**src/rtl/chip8_draw_sequencer.sv**
```systemverilog
// Multi-cycle DXYN sprite draw / 00E0 clear engine for the CHIP-8 core.
// Owns the single framebuffer port and shares it with scanout via a 1-bit round-robin.
module chip8_draw_sequencer (
  input  logic        clk,
  input  logic        rst_n,
  input  logic        start,
  input  logic        clear,
  input  logic [5:0]  x,
  input  logic [4:0]  y,
  input  logic [3:0]  n,
  input  logic [11:0] base_addr,
  output logic        busy,
  output logic        done,
  output logic        collision,
  output logic        mem_rd,
  output logic [11:0] mem_addr,
  input  logic [7:0]  mem_rdata,
  output logic        fb_rd,
  output logic        fb_wr,
  output logic [4:0]  fb_addr,
  output logic [63:0] fb_wdata,
  input  logic [63:0] fb_rdata,
  input  logic        scan_req,
  input  logic [4:0]  scan_addr,
  output logic        scan_gnt
);

  typedef enum logic [2:0] {IDLE, READ, MERGE, WRITE, CLEAR, DONE} state_t;

  typedef struct packed {
    logic [5:0]  x;
    logic [4:0]  y;
    logic [3:0]  n;
    logic [11:0] base;
  } draw_req_t;

  state_t       st, st_nxt;
  draw_req_t    req_q;
  logic [3:0]   row_q;
  logic [4:0]   clr_row_q;
  logic [63:0]  wdata_q;
  logic         ptr_scan_q;
  logic         seq_req, seq_gnt;
  logic [4:0]   draw_row;
  logic         last_row;
  logic [127:0] line_dbl;
  logic [63:0]  line;

  assign draw_row = req_q.y + {1'b0, row_q};
  assign last_row = (row_q + 4'd1) == req_q.n;
  // Shifting a doubled copy gives a 64-bit rotate: columns past 63 wrap to column 0.
  assign line_dbl = {mem_rdata, 56'b0, mem_rdata, 56'b0} >> req_q.x;
  assign line     = line_dbl[63:0];

  // Contested cycles go to whoever the pointer favours; uncontested requester always wins.
  always_comb begin
    seq_req  = (st == READ) || (st == WRITE) || (st == CLEAR);
    seq_gnt  = seq_req  && !(scan_req && ptr_scan_q);
    scan_gnt = scan_req && !(seq_req && !ptr_scan_q);
  end

  always_ff @(posedge clk or negedge rst_n) begin
    if (!rst_n) st <= IDLE;
    else        st <= st_nxt;
  end

  always_comb begin
    st_nxt = st;
    case (st)
      IDLE: begin
        if (clear)      st_nxt = CLEAR;
        else if (start) st_nxt = (n == 4'd0) ? DONE : READ;
      end
      READ:  if (seq_gnt) st_nxt = MERGE;
      MERGE: st_nxt = WRITE;
      WRITE: if (seq_gnt) st_nxt = last_row ? DONE : READ;
      CLEAR: if (seq_gnt && clr_row_q == 5'd31) st_nxt = DONE;
      DONE:  st_nxt = IDLE;
      default: st_nxt = IDLE;
    endcase
  end

  always_ff @(posedge clk or negedge rst_n) begin
    if (!rst_n) begin
      req_q      <= '0;
      row_q      <= '0;
      clr_row_q  <= '0;
      wdata_q    <= '0;
      collision  <= 1'b0;
      ptr_scan_q <= 1'b1;
    end else begin
      if (seq_req && scan_req) ptr_scan_q <= ~ptr_scan_q;
      case (st)
        IDLE: begin
          if (clear) begin
            collision <= 1'b0;
            clr_row_q <= '0;
          end else if (start) begin
            req_q     <= {x, y, n, base_addr};
            row_q     <= '0;
            collision <= 1'b0;
          end
        end
        MERGE: begin
          wdata_q   <= fb_rdata ^ line;
          collision <= collision | (|(fb_rdata & line));
        end
        WRITE: if (seq_gnt) row_q <= row_q + 4'd1;
        CLEAR: if (seq_gnt) clr_row_q <= clr_row_q + 5'd1;
        default: ;
      endcase
    end
  end

  always_comb begin
    busy     = (st != IDLE);
    done     = (st == DONE);
    mem_rd   = (st == READ);
    mem_addr = mem_rd ? (req_q.base + {8'b0, row_q}) : 12'd0;
    fb_rd    = scan_gnt || (seq_gnt && st == READ);
    fb_wr    = seq_gnt && (st == WRITE || st == CLEAR);
    fb_wdata = (seq_gnt && st == WRITE) ? wdata_q : 64'd0;
    fb_addr  = 5'd0;
    if (scan_gnt)     fb_addr = scan_addr;
    else if (seq_gnt) fb_addr = (st == CLEAR) ? clr_row_q : draw_row;
  end

endmodule

```
**config.mk**
```make
export PLATFORM = ihp-sg13g2
export DESIGN_NAME = chip8_draw_sequencer
export DESIGN_NICKNAME = d
export VERILOG_FILES = /design/src/rtl/chip8_draw_sequencer.sv
export SDC_FILE = /design/constraint.sdc
export NUM_CORES = 1
export LEC_CHECK = 0
export BUFFER_PORTS_ARGS = -buffer_cell sg13g2_buf_2
export CAP_MARGIN = 15
export CORE_AREA = 20 20 189 258
export CTS_BUF_LIST = sg13g2_buf_8 sg13g2_buf_16
export DETAILED_ROUTE_END_ITERATION = 12
export DIE_AREA = 0 0 209 278
export PLACE_DENSITY = 0.61
export SLEW_MARGIN = 10
export SYNTH_ARGS = -nofsm -noshare
export SYNTH_HDL_FRONTEND = slang
export SYNTH_SLANG_ARGS = --single-unit
export TNS_END_PERCENT = 100
```
**constraint.sdc**
```tcl
create_clock -name clk -period 4.7 [get_ports clk]
set_input_delay 0.47 -clock clk [delete_from_list [all_inputs] [get_ports clk]]
set_output_delay 0.47 -clock clk [all_outputs]
set_load 0.005 [all_outputs]
```
=== Word level (Yosys, flattened, before mapping) ===
Cells that the tools add are included.

* Output and inout bits: 88
* Register bits: 105
* Input port bits: 109

* Bitwise gates (word level): 5
* $add $sub $neg: 4
* Shift-type cells: 1
* Equal/unequal tests: 15
* Reduce and logical (&&, ||, !) cells: 28
* Multiplexer cells: 23

{| class="wikitable"
|+ Operators with widths
! kind !! number
|-
| >> shifter 128 x 6 -> 64 bit || 1
|-
| bitwise AND 64 bit || 1
|-
| two-way mux 64 bit || 1
|-
| OR reduction 64 bit || 1
|-
| XOR 64 bit || 1
|-
| two-way mux 5 bit || 5
|-
| two-way mux 3 bit || 7
|-
| case mux 3 bit (5 select lines) || 1
|-
| adder 12 x 4 -> 12 bit || 1
|-
| two-way mux 12 bit || 1
|-
| two-way mux 4 bit || 3
|-
| inequality test 2 bit, second input constant || 5
|-
| case mux 5 bit (2 select lines) || 1
|-
| logical AND 1 bit || 9
|-
| case mux 4 bit (2 select lines) || 1
|-
| AND reduction 4 bit || 2
|-
| equality test 3 x 2 -> 1 bit, second input constant || 2
|-
| equality test 3 bit, second input constant || 2
|-
| AND reduction 3 bit || 2
|-
| nonzero test 2 bit || 3
|-
| adder 5 x 1 -> 5 bit, second input constant || 1
|-
| adder 5 x 4 -> 5 bit || 1
|-
| equality test 5 bit, second input constant || 1
|-
| adder 4 x 1 -> 4 bit, second input constant || 1
|-
| 14 further kinds || 22
|}

=== Depth between registers and ports, before layout ===
Gate-level depths: netlist of the first run.

* Depth after elaboration: 7
* Mapped depth: 12
* Depth with buffers taken out: 8

=== Least setup slack after synthesis of the first run ===
Ideal clock, no wire load.

* Path kind: input -> register
* Start point: input mem_rdata[4]
* End point: register collision
* Stages: 9
* Setup time: 0.133 ns
* Slack: 2.964 ns
* Arrival time: 1.603 ns
* Required time: 4.567 ns
* Cells stage by stage: buf_2 mux2_1 mux4_1 mux2_1 buf_2 a221oi_1 a21oi_2 nor4_1 a22oi_1

* Word-level cells in the longest chain between the ends: 5

{| class="wikitable"
|+ RTL lines
! what !! RTL line !! RTL
|-
| start, declared || 17 || <nowiki>input logic [7:0] mem_rdata,</nowiki>
|-
| >> shifter 128 x 6 -> 64 bit || 52 || <nowiki>assign line_dbl = {mem_rdata, 56'b0, mem_rdata, 56'b0} >> req_q.x;</nowiki>
|-
| bitwise AND 64 bit || 106 || <nowiki>collision <= collision | (|(fb_rdata & line));</nowiki>
|-
| OR reduction 64 bit || 106 ||
|-
| OR 1 bit || 106 ||
|-
| case mux 1 bit (2 select lines) || 93 || <nowiki>case (st)</nowiki>
|-
| end signal, assigned || 106 ||
|-
| end, declared || 14 || <nowiki>output logic collision,</nowiki>
|}

Every way passes these cells.
A chain may end at the register's enable or synchronous reset.

=== Worst setup path in the final report of the first run ===
* Start point: register st[0]
* End point: output fb_wdata[18]

* Word-level cells in the longest chain between the ends: 6
* Elaborated cells on any way between the ends: 8
* Those cells by class: 3 x eq/ne; 1 x mux; 4 x reduce/logical

{| class="wikitable"
|+ RTL lines
! what !! RTL line !! RTL
|-
| start, declared || 37 || <nowiki>state_t st, st_nxt;</nowiki>
|-
| start signal, assigned || 64 || <nowiki>else st <= st_nxt;</nowiki>
|-
| equality test 3 x 1 -> 1 bit / equality test 3 x 2 -> 1 bit (equally long branches) || 57, 122 ||
|-
| logical OR 1 bit (2 in a row) || 57 || <nowiki>seq_req = (st == READ) || (st == WRITE) || (st == CLEAR);</nowiki>
|-
| logical AND 1 bit || 58 || <nowiki>seq_gnt = seq_req && !(scan_req && ptr_scan_q);</nowiki>
|-
| logical AND 1 bit (*) || 122 || <nowiki>fb_wdata = (seq_gnt && st == WRITE) ? wdata_q : 64'd0;</nowiki>
|-
| two-way mux 64 bit (*) || 122 ||
|-
| end, declared || 21 || <nowiki>output logic [63:0] fb_wdata,</nowiki>
|}

Every way passes the cells marked *; elsewhere a longest branch is shown, timed or not.

==> key figures, run 1 <==
Floorplan
  • Core area: 39,500 sq um
  • Initial Util: 34.7%
  • N_taps: 0
  • Die X: 209 um
  • # rows: 62
  • Top-level I/O count: 197
  • Die Ht: 278 um
  • Die ar.: 58,100 sq um

CTS
  • Clock Path Buffers: 2
  • CTS clock-pin slew for the worst setup and hold paths: 30 ps
  • CTS tree: done
  • Post-CTS resize count: 0
  • Clock Root Buffer: buf_8
  • CTS H-tree lvls: 4
  • # hold bufs at CTS: 0
  • Sink Count: 105
  • Worst-Skew Late Latency: 310 ps
  • TritonCTS buffer count: 17
  • # Post-CTS Setup Buffers: 0

Setup path
  • Critical Path End Type: primary output
  • FF-to-FF path depth: 8
  • Worst Path Arrival: 2080 ps
  • R2R setup slack: 2580 ps
  • Reg2reg start: req_q[22]$_DFFE_PN0P_
  • Worst endpoint required time: 4230 ps
  • Worst r2r dst: collision$_DFFE_PN0P_
  • Kind of critical path: flop to primary output
  • Critical Path Start Type: flop
  • CP max FO: 8

Final layout
  • Nets: 1,274
  • Post-layout instance area: 16,200 sq um
  • Area grow syn2layout: 18.4%
  • ANT cells: 0
  • Util after Layout: 41.1%
  • Ratio of cells with drive above 1 in the final layout: 18.5%

Synth
  • Cell count after synthesis: 938
  • Syn nets: 1,047
  • Synth Cell Area: 13,700 sq um
  • #FFs+latches synth: 105
  • Main synth FF type: dfrbpq_1
  • Synth Warn #: 1
  • Synth cell types: 34
  • Syn avg cell area: 14.6 sq um
  • Register area share after synthesis: 37.6%

Timing
  • Slew HR: 76.1%
  • Final Cycle Share: 54.3%
  • RSZ-0062 raised after global routing: false
  • Final worst path period need: 2550 ps
  • Final Hold Vio Count: 0
  • Max-fanout violation count: 1
  • Hold WS: 281 ps
  • Clk_skew: 8.18 ps
  • Final setup viols: 0
  • Slew @ Worst Pin: 598 ps
  • Fin. max-slew vios: 0
  • Setup TNS: 0 ps
  • Max frequency: 0.392 GHz

Drt
  • Wire length on Metal3: 16,200 um
  • Vias: 7,464
  • DRT Pass-1 Iters: 4
  • DRC viols: 0
  • DRT iter0 DRCs: 571
  • Highest routing layer actually used: Metal5
  • Final WL: 38,000 um
  • Vias per cell: 6.38
  • Metal4 WL: 1450 um
  • Post-route ant nets: 0
  • Wl on Metal2: 20,300 um
  • DR WL/cell: 32.4 um

Global routing
  • Congestion Overflow GR: 0
  • Largest net degree at the start of global routing: 17
  • Total track usage: 8.66%
  • Initial antenna violation count: 0
  • First-pass GRT wire length: 55,400 um
  • Vias in the first global route: 7,438

Min path
  • Hold_sp: wdata_q[51]$_DFFE_PN0P_
  • Worst Hold Class: flop to flop
  • Hold Path Stages: 2
  • Worst Hold Endpoint: wdata_q[51]$_DFFE_PN0P_

Run status
  • Violated checks: max-fanout violations
  • Status: complete, but fails checks

Place
  • Port bufs: 196
  • DP Area: 15,400 sq um
  • Dpl hpwl: 32,100 um
  • Final Wtd Congestion: 0.573

Run
  • Maxcap violations: 0

Power and ir drop
  • LEAKAGE: 1530 nW
  • PwrDens: 288 nW/um^2
  • Worst VDD drop: 0.00350 V
==> worst max path at each step <==
stage,startpoint,depth (start not counted),to
2_1_floorplan,mem_rdata[4],9,collision$_DFFE_PN0P_
3_3_place_gp,scan_req,9,fb_wdata[18]
3_5_place_dp,scan_req,9,fb_wdata[18]
4_1_cts,st[0]$_DFFE_PN0P_,9,fb_wdata[18]
5_1_grt,st[0]$_DFFE_PN0P_,9,fb_wdata[18]
6_report,st[0]$_DFFE_PN0P_,9,fb_wdata[18]
==> layout by cell type, fill, tap and decap left out, types with 24 or more instances in the layout <==
master    instances
nand2_1         131
o21ai_1         109
and2_1           94
buf_2           196
dfrbpq_1        105
xor2_1           50
mux2_1           50
a22oi_1          27
buf_1            84
inv_1            24
xnor2_1          40
a21oi_1          27
nor2_1           58
nor2b_1          30
==> metrics by stage <==
| stage | std cells | setup slack (ps) | total power [mW] |
|---|---|---|---|
| final | 1170 | 2150 | 4.67 |
| after floorplan | 938 | 2960 | 3.32 |
| after CTS | 1170 | 2070 | 4.68 |
| after global routing | 1170 | 1880 | 4.95 |
| after global placement | 1146 | 2430 | 3.87 |
| after detailed placement | 1146 | 2390 | 3.88 |
==> state kept, by name (all words and copies together) (netlist names) <==
| register | count |
|---|---|
| ptr_scan_q | 1 |
| st | 3 |
| row_q | 4 |
| collision | 1 |
| wdata_q | 64 |
| req_q | 27 |
| clr_row_q | 5 |
==> area by class of cell <==
cell class | instances | area (sq um)
Inverter | 17 | 92.5
Clock buffer | 17 | 749
Sequential cell | 105 | 5140
Timing Repair Buffer | 280 | 2390
Fill cell | 2541 | 23300
Clock inverter | 7 | 38.1
Multi-Input combinational cell | 744 | 7800
==> cell families after synthesis <==
family	Yosys count	synth area share (%)
and+or+nand+nor	407	25.4
AOI/OAI and AO/OA	191	13.9
muxes	56	8.16
xor gates and xnor gates	90	9.54
DFF	105	37.6
buffers and inverters	89	5.42
==> metal layers <==
layer	vias up	track usage, %
Metal4	9	0.0231
Metal2	3481	22.9
Metal1	3736	-
Metal3	238	12.9
Metal5	-	0
==> synth_stat cells, types with 8 or more instances <==
library cell / number / area share, %
a21o_1: 16 / 1.5
a21oi_1: 27 / 1.8
a221oi_1: 11 / 1.2
a22oi_1: 27 / 2.1
and2_1: 94 / 6.2
and3_1: 9 / 0.84
buf_1: 48 / 2.5
buf_2: 16 / 1.1
dfrbpq_1: 105 / 38
inv_1: 17 / 0.68
mux2_1: 50 / 6.6
nand2_1: 131 / 6.9
nand2b_1: 12 / 0.80
nand3_1: 23 / 1.5
nand4_1: 12 / 0.95
nor2_1: 58 / 3.1
nor2b_1: 30 / 2.0
nor3_1: 15 / 0.99
nor4_1: 8 / 0.64
o21ai_1: 109 / 7.2
xnor2_1: 40 / 4.2
xor2_1: 50 / 5.3
==> where the power goes <==
part           switching, mW  internal (mW)
Combinational           1.09          0.800
Sequential             0.207           1.78
Clock                  0.271          0.514
==> critical path, stage by stage (launching register included) <==
cell and delay [ps]:
dfrbpq_1 240, nor2b_1 230, nand2_1 140, nor2_1 280
buf_1 210, buf_1 190, buf_1 130, buf_1 160
and2_1 130, buf_2 70
Note: power is estimated with default switching activity, not from simulation.
==> run 2, diff against run 1 <==
- clock period: 4.7 -> 2.4 ns (I/O delays scaled with it)
==> key figures, run 2 (synthesis gave the netlist of run 1 again) <==
Floorplan
  • Top-level I/O count: 197
  • Die X: 209 um
  • N_taps: 0
  • Die ar.: 58,100 sq um
  • Core area: 39,500 sq um
  • Die Ht: 278 um
  • Initial Util: 34.7%
  • # rows: 62

Drt
  • DR WL/cell: 33.1 um
  • DRT iter0 DRCs: 490
  • DRC viols: 0
  • Vias: 7,507
  • Post-route ant nets: 0
  • Metal4 WL: 1760 um
  • DRT Pass-1 Iters: 5
  • Final WL: 38,900 um
  • Wire length on Metal3: 16,200 um
  • Wl on Metal2: 20,900 um
  • Vias per cell: 6.39

Place
  • Final Wtd Congestion: 0.580
  • Dpl ws: 448 ps
  • Dpl hpwl: 33,200 um
  • DP Area: 15,500 sq um
  • Placed cells: 1,151
  • Port bufs: 196

Timing
  • Fin. max-slew vios: 0
  • Max frequency: 0.485 GHz
  • RSZ-0062 raised after global routing: false
  • Clk_skew: 9.21 ps
  • Slew @ Worst Pin: 508 ps
  • Final Cycle Share: 85.9%
  • Max-fanout violation count: 1
  • Setup ws final: 339 ps
  • Final setup viols: 0
  • Setup TNS: 0 ps
  • Final worst path period need: 2060 ps
  • Slew HR: 79.7%
  • Final Hold Vio Count: 0
  • Hold WS: 132 ps

Setup path
  • CP bufs+invs: 3
  • Critical Path End: fb_wdata[61]
  • Reg2reg start: req_q[23]$_DFFE_PN0P_
  • Crit path depth: 7
  • Worst r2r dst: collision$_DFFE_PN0P_
  • Worst path cell trace: nor2b_1 -> nand2_1 -> nor2_1 -> buf_2 -> buf_1 -> and2_1 -> buf_2
  • Worst path slowest cell: nor2_1
  • Critical Path Start Type: flop
  • Worst Setup SP: st[0]$_DFFE_PN0P_
  • CP most frequent cell: buf_2
  • Worst Path Arrival: 1820 ps
  • Kind of critical path: flop to primary output
  • Crit-path leading delay family: simple AND/OR/NAND/NOR gates
  • R2R setup slack: 420 ps
  • Worst endpoint required time: 2160 ps
  • CP max FO: 8
  • Critical Path End Type: primary output
  • Max incr delay on CP: 270 ps
  • FF-to-FF path depth: 9

CTS
  • CTS tree: done
  • CTS H-tree lvls: 4
  • CTS clock-pin slew for the worst setup and hold paths: 30 ps
  • Clock Root Buffer: buf_8
  • # Post-CTS Setup Buffers: 0
  • Worst-Skew Late Latency: 300 ps
  • Sink Count: 105
  • Clock Path Buffers: 2
  • # hold bufs at CTS: 0
  • Post-CTS resize count: 0
  • TritonCTS buffer count: 17

Power and ir drop
  • Total power: 9.14 mW
  • Worst VDD drop: 0.00681 V
  • PwrDens: 562 nW/um^2
  • LEAKAGE: 1530 nW

Final layout
  • Commonest non-fill, non-tap cell in the layout: buf_2
  • Nets: 1,279
  • Post-layout instance area: 16,300 sq um
  • Ratio of cells with drive above 1 in the final layout: 19.2%
  • Reg with most FFs: wdata_q
  • ANT cells: 0
  • Highest-count cells in the layout ignoring fill and taps: buf_2, nand2_1, o21ai_1
  • Area grow syn2layout: 18.8%
  • Top Registers: wdata_q x64, req_q x27, clr_row_q x5
  • Non-Filler Instances: 1,175
  • Largest register FFs: 64
  • Util after Layout: 41.2%

Min path
  • Hold Path Stages: 2
  • Worst Hold Class: input port to flop

Global routing
  • First-pass GRT wire length: 55,600 um
  • Congestion Overflow GR: 0
  • Largest net degree at the start of global routing: 17
  • Initial antenna violation count: 0
  • Total track usage: 8.74%
  • Vias in the first global route: 7,267

Run status
  • Status: complete, but fails checks
  • Violated checks: max-fanout violations

Run
  • Maxcap violations: 0
run 2: layout make-up:
type                    instances  area [sq um]
clock buffers                  17           749
fillers                      2550         23200
clock inverters                 7          38.1
flip-flops and latches        105          5140
repair buffers                285          2440
multi-input cells             744          7800
inverters                      17          92.5
run 2: routing by layer:
metal | GRT usage [%] | part of all wire (%)
Metal5 | 0 | 0
Metal4 | 0 | 4.5
Metal3 | 12.7 | 42
Metal2 | 23.6 | 54
run 2: worst min-delay path by stage:
stage,start,endpoint,slack [ps]
4_1_cts,y[3],req_q[19]$_DFFE_PN0P_,100
6_report,x[0],req_q[21]$_DFFE_PN0P_,130
5_1_grt,base_addr[0],req_q[0]$_DFFE_PN0P_,100
3_3_place_gp,wdata_q[51]$_DFFE_PN0P_,wdata_q[51]$_DFFE_PN0P_,270
3_5_place_dp,wdata_q[18]$_DFFE_PN0P_,wdata_q[18]$_DFFE_PN0P_,270
2_1_floorplan,wdata_q[10]$_DFFE_PN0P_,wdata_q[10]$_DFFE_PN0P_,260
run 2: power breakdown:
group	switching, mW	total, mW	internal, mW
combinational	2.15	3.73	1.58
sequential	0.393	3.89	3.49
clock	0.514	1.52	1.01
total	3.06	9.14	6.08
==> run 3, diff against run 2 <==
- CORE_AREA: 20 20 189 258 -> 20 20 171 233
- DIE_AREA: 0 0 209 278 -> 0 0 191 253
- PLACE_DENSITY: 0.61 -> 0.72
==> key figures, run 3 (synthesis gave the netlist of run 1 again) <==
Run status
  • Status: complete, but fails checks
  • Violated checks: max-fanout violations

CTS
  • Post-CTS resize count: 0
  • Worst-Skew Late Latency: 300 ps
  • CTS tree: done
  • Clock Path Buffers: 2
  • CTS clock-pin slew for the worst setup and hold paths: 30 ps
  • # Post-CTS Setup Buffers: 0
  • Sink Count: 105
  • TritonCTS buffer count: 17
  • Clock Root Buffer: buf_8
  • # hold bufs at CTS: 0
  • CTS H-tree lvls: 4

Place
  • Port bufs: 196
  • Dpl hpwl: 31,400 um
  • Final Wtd Congestion: 0.566

Power and ir drop
  • Worst VDD drop: 0.00707 V
  • PwrDens: 560 nW/um^2
  • LEAKAGE: 1030 nW
  • Total power: 9.11 mW

Floorplan
  • Die Ht: 253 um
  • Initial Util: 43.7%
  • N_taps: 0
  • Die ar.: 48,300 sq um
  • Top-level I/O count: 197
  • Core area: 31,300 sq um
  • # rows: 55
  • Die X: 191 um

Setup path
  • FF-to-FF path depth: 9
  • R2R setup slack: 530 ps
  • Worst endpoint required time: 2160 ps
  • CP max FO: 8
  • Worst Path Arrival: 1840 ps
  • Critical Path End Type: primary output
  • Worst path slowest cell: dfrbpq_1
  • Critical Path Start Type: flop
  • Worst path cell trace: nor2b_1 -> nand2_1 -> nor2_1 -> buf_1 -> buf_1 -> buf_1 -> and2_1 -> buf_2
  • Worst r2r dst: collision$_DFFE_PN0P_
  • CP most frequent cell: buf_1
  • Reg2reg start: req_q[22]$_DFFE_PN0P_
  • Max incr delay on CP: 240 ps
  • Kind of critical path: flop to primary output

Drt
  • Vias per cell: 6.45
  • Wire length on Metal3: 15,200 um
  • DRT iter0 DRCs: 662
  • Final WL: 37,200 um
  • DRT Pass-1 Iters: 5
  • Vias: 7,583
  • DRC viols: 0
  • DR WL/cell: 31.6 um
  • Metal4 WL: 2590 um
  • Highest routing layer actually used: Metal5
  • Post-route ant nets: 0
  • Wl on Metal2: 19,400 um

Global routing
  • First-pass GRT wire length: 54,700 um
  • Vias in the first global route: 7,361
  • Total track usage: 10.2%
  • Congestion Overflow GR: 0
  • Initial antenna violation count: 0
  • Largest net degree at the start of global routing: 17

Final layout
  • Area grow syn2layout: 18.8%
  • Highest-count cells in the layout ignoring fill and taps: buf_2, nand2_1, o21ai_1
  • Nets: 1,279
  • Top Registers: wdata_q x64, req_q x27, clr_row_q x5
  • Largest register FFs: 64
  • Filler cell count in the final layout: 1,839
  • ANT cells: 0
  • Commonest non-fill, non-tap cell in the layout: buf_2
  • Ratio of cells with drive above 1 in the final layout: 18.7%
  • Reg with most FFs: wdata_q

Timing
  • Final worst path period need: 2080 ps
  • Max frequency: 0.481 GHz
  • Slew @ Worst Pin: 476 ps
  • Final Cycle Share: 86.6%
  • Hold WS: 135 ps
  • RSZ-0062 raised after global routing: false
  • Max-fanout violation count: 1
  • Final setup viols: 0
  • Clk_skew: 8.32 ps
  • Final Hold Vio Count: 0
  • Fin. max-slew vios: 0
  • Setup TNS: 0 ps
  • Slew HR: 81.0%

Run
  • Maxcap violations: 0

Min path
  • Hold_sp: base_addr[10]
  • Worst Hold Endpoint: req_q[10]$_DFFE_PN0P_
  • Hold Path Stages: 2
  • Worst Hold Class: input port to flop
[run 3: report_power, final]
group / switching, mW / total [mW] / internal (mW)
Clock: 0.508 / 1.51 / 1.01
Sequential: 0.400 / 3.90 / 3.49
Combinational: 2.12 / 3.70 / 1.58
[run 3: worst max-delay path by stage]
stage | cells after the start | startpoint | end | slack [ps]
after floorplan | 10 | req_q[23]$_DFFE_PN0P_ | collision$_DFFE_PN0P_ | 860
after global placement | 10 | req_q[23]$_DFFE_PN0P_ | collision$_DFFE_PN0P_ | 590
after detailed placement | 9 | req_q[23]$_DFFE_PN0P_ | collision$_DFFE_PN0P_ | 560
after CTS | 8 | st[0]$_DFFE_PN0P_ | fb_wdata[9] | 270
after global routing | 8 | st[0]$_DFFE_PN0P_ | fb_wdata[14] | 70
final | 8 | st[0]$_DFFE_PN0P_ | fb_wdata[14] | 320
[run 3: worst max-delay path, delay by kind of cell (launching register included)]
| kind | cells | cell delay [ps] |
|---|---|---|
| and+or+nand+nor | 4 | 710 |
| DFF | 1 | 240 |
| buffers and inverters | 4 | 600 |
[run 3: area by class of cell]
class | instances | area [sq um] | share of cell area, %
clock inverter | 7 | 38.1 | 0.234
sequential | 105 | 5140 | 31.6
inverter | 17 | 92.5 | 0.569
timing repair buffer | 285 | 2430 | 14.9
clock buffer | 17 | 749 | 4.61
multi-input combinational | 744 | 7800 | 48.0
[run 3: per-layer routing]
metal   vias to the layer above  track usage (%)
Metal1                     3746                -
Metal2                     3518             27.3
Metal3                      315             14.4
Metal4                        4            0.338
Metal5                        -                0
[run 3: per-stage QoR]
step,cells,worst slack [ps],area (sq um),util (%)
finish,1175,320,16300,51.9
global route,1175,70.3,16300,51.9
CTS,1175,273,16300,51.9
detailed placement,1151,565,15500,49.4
global placement,1151,588,15500,49.4
floorplan,938,859,13700,-
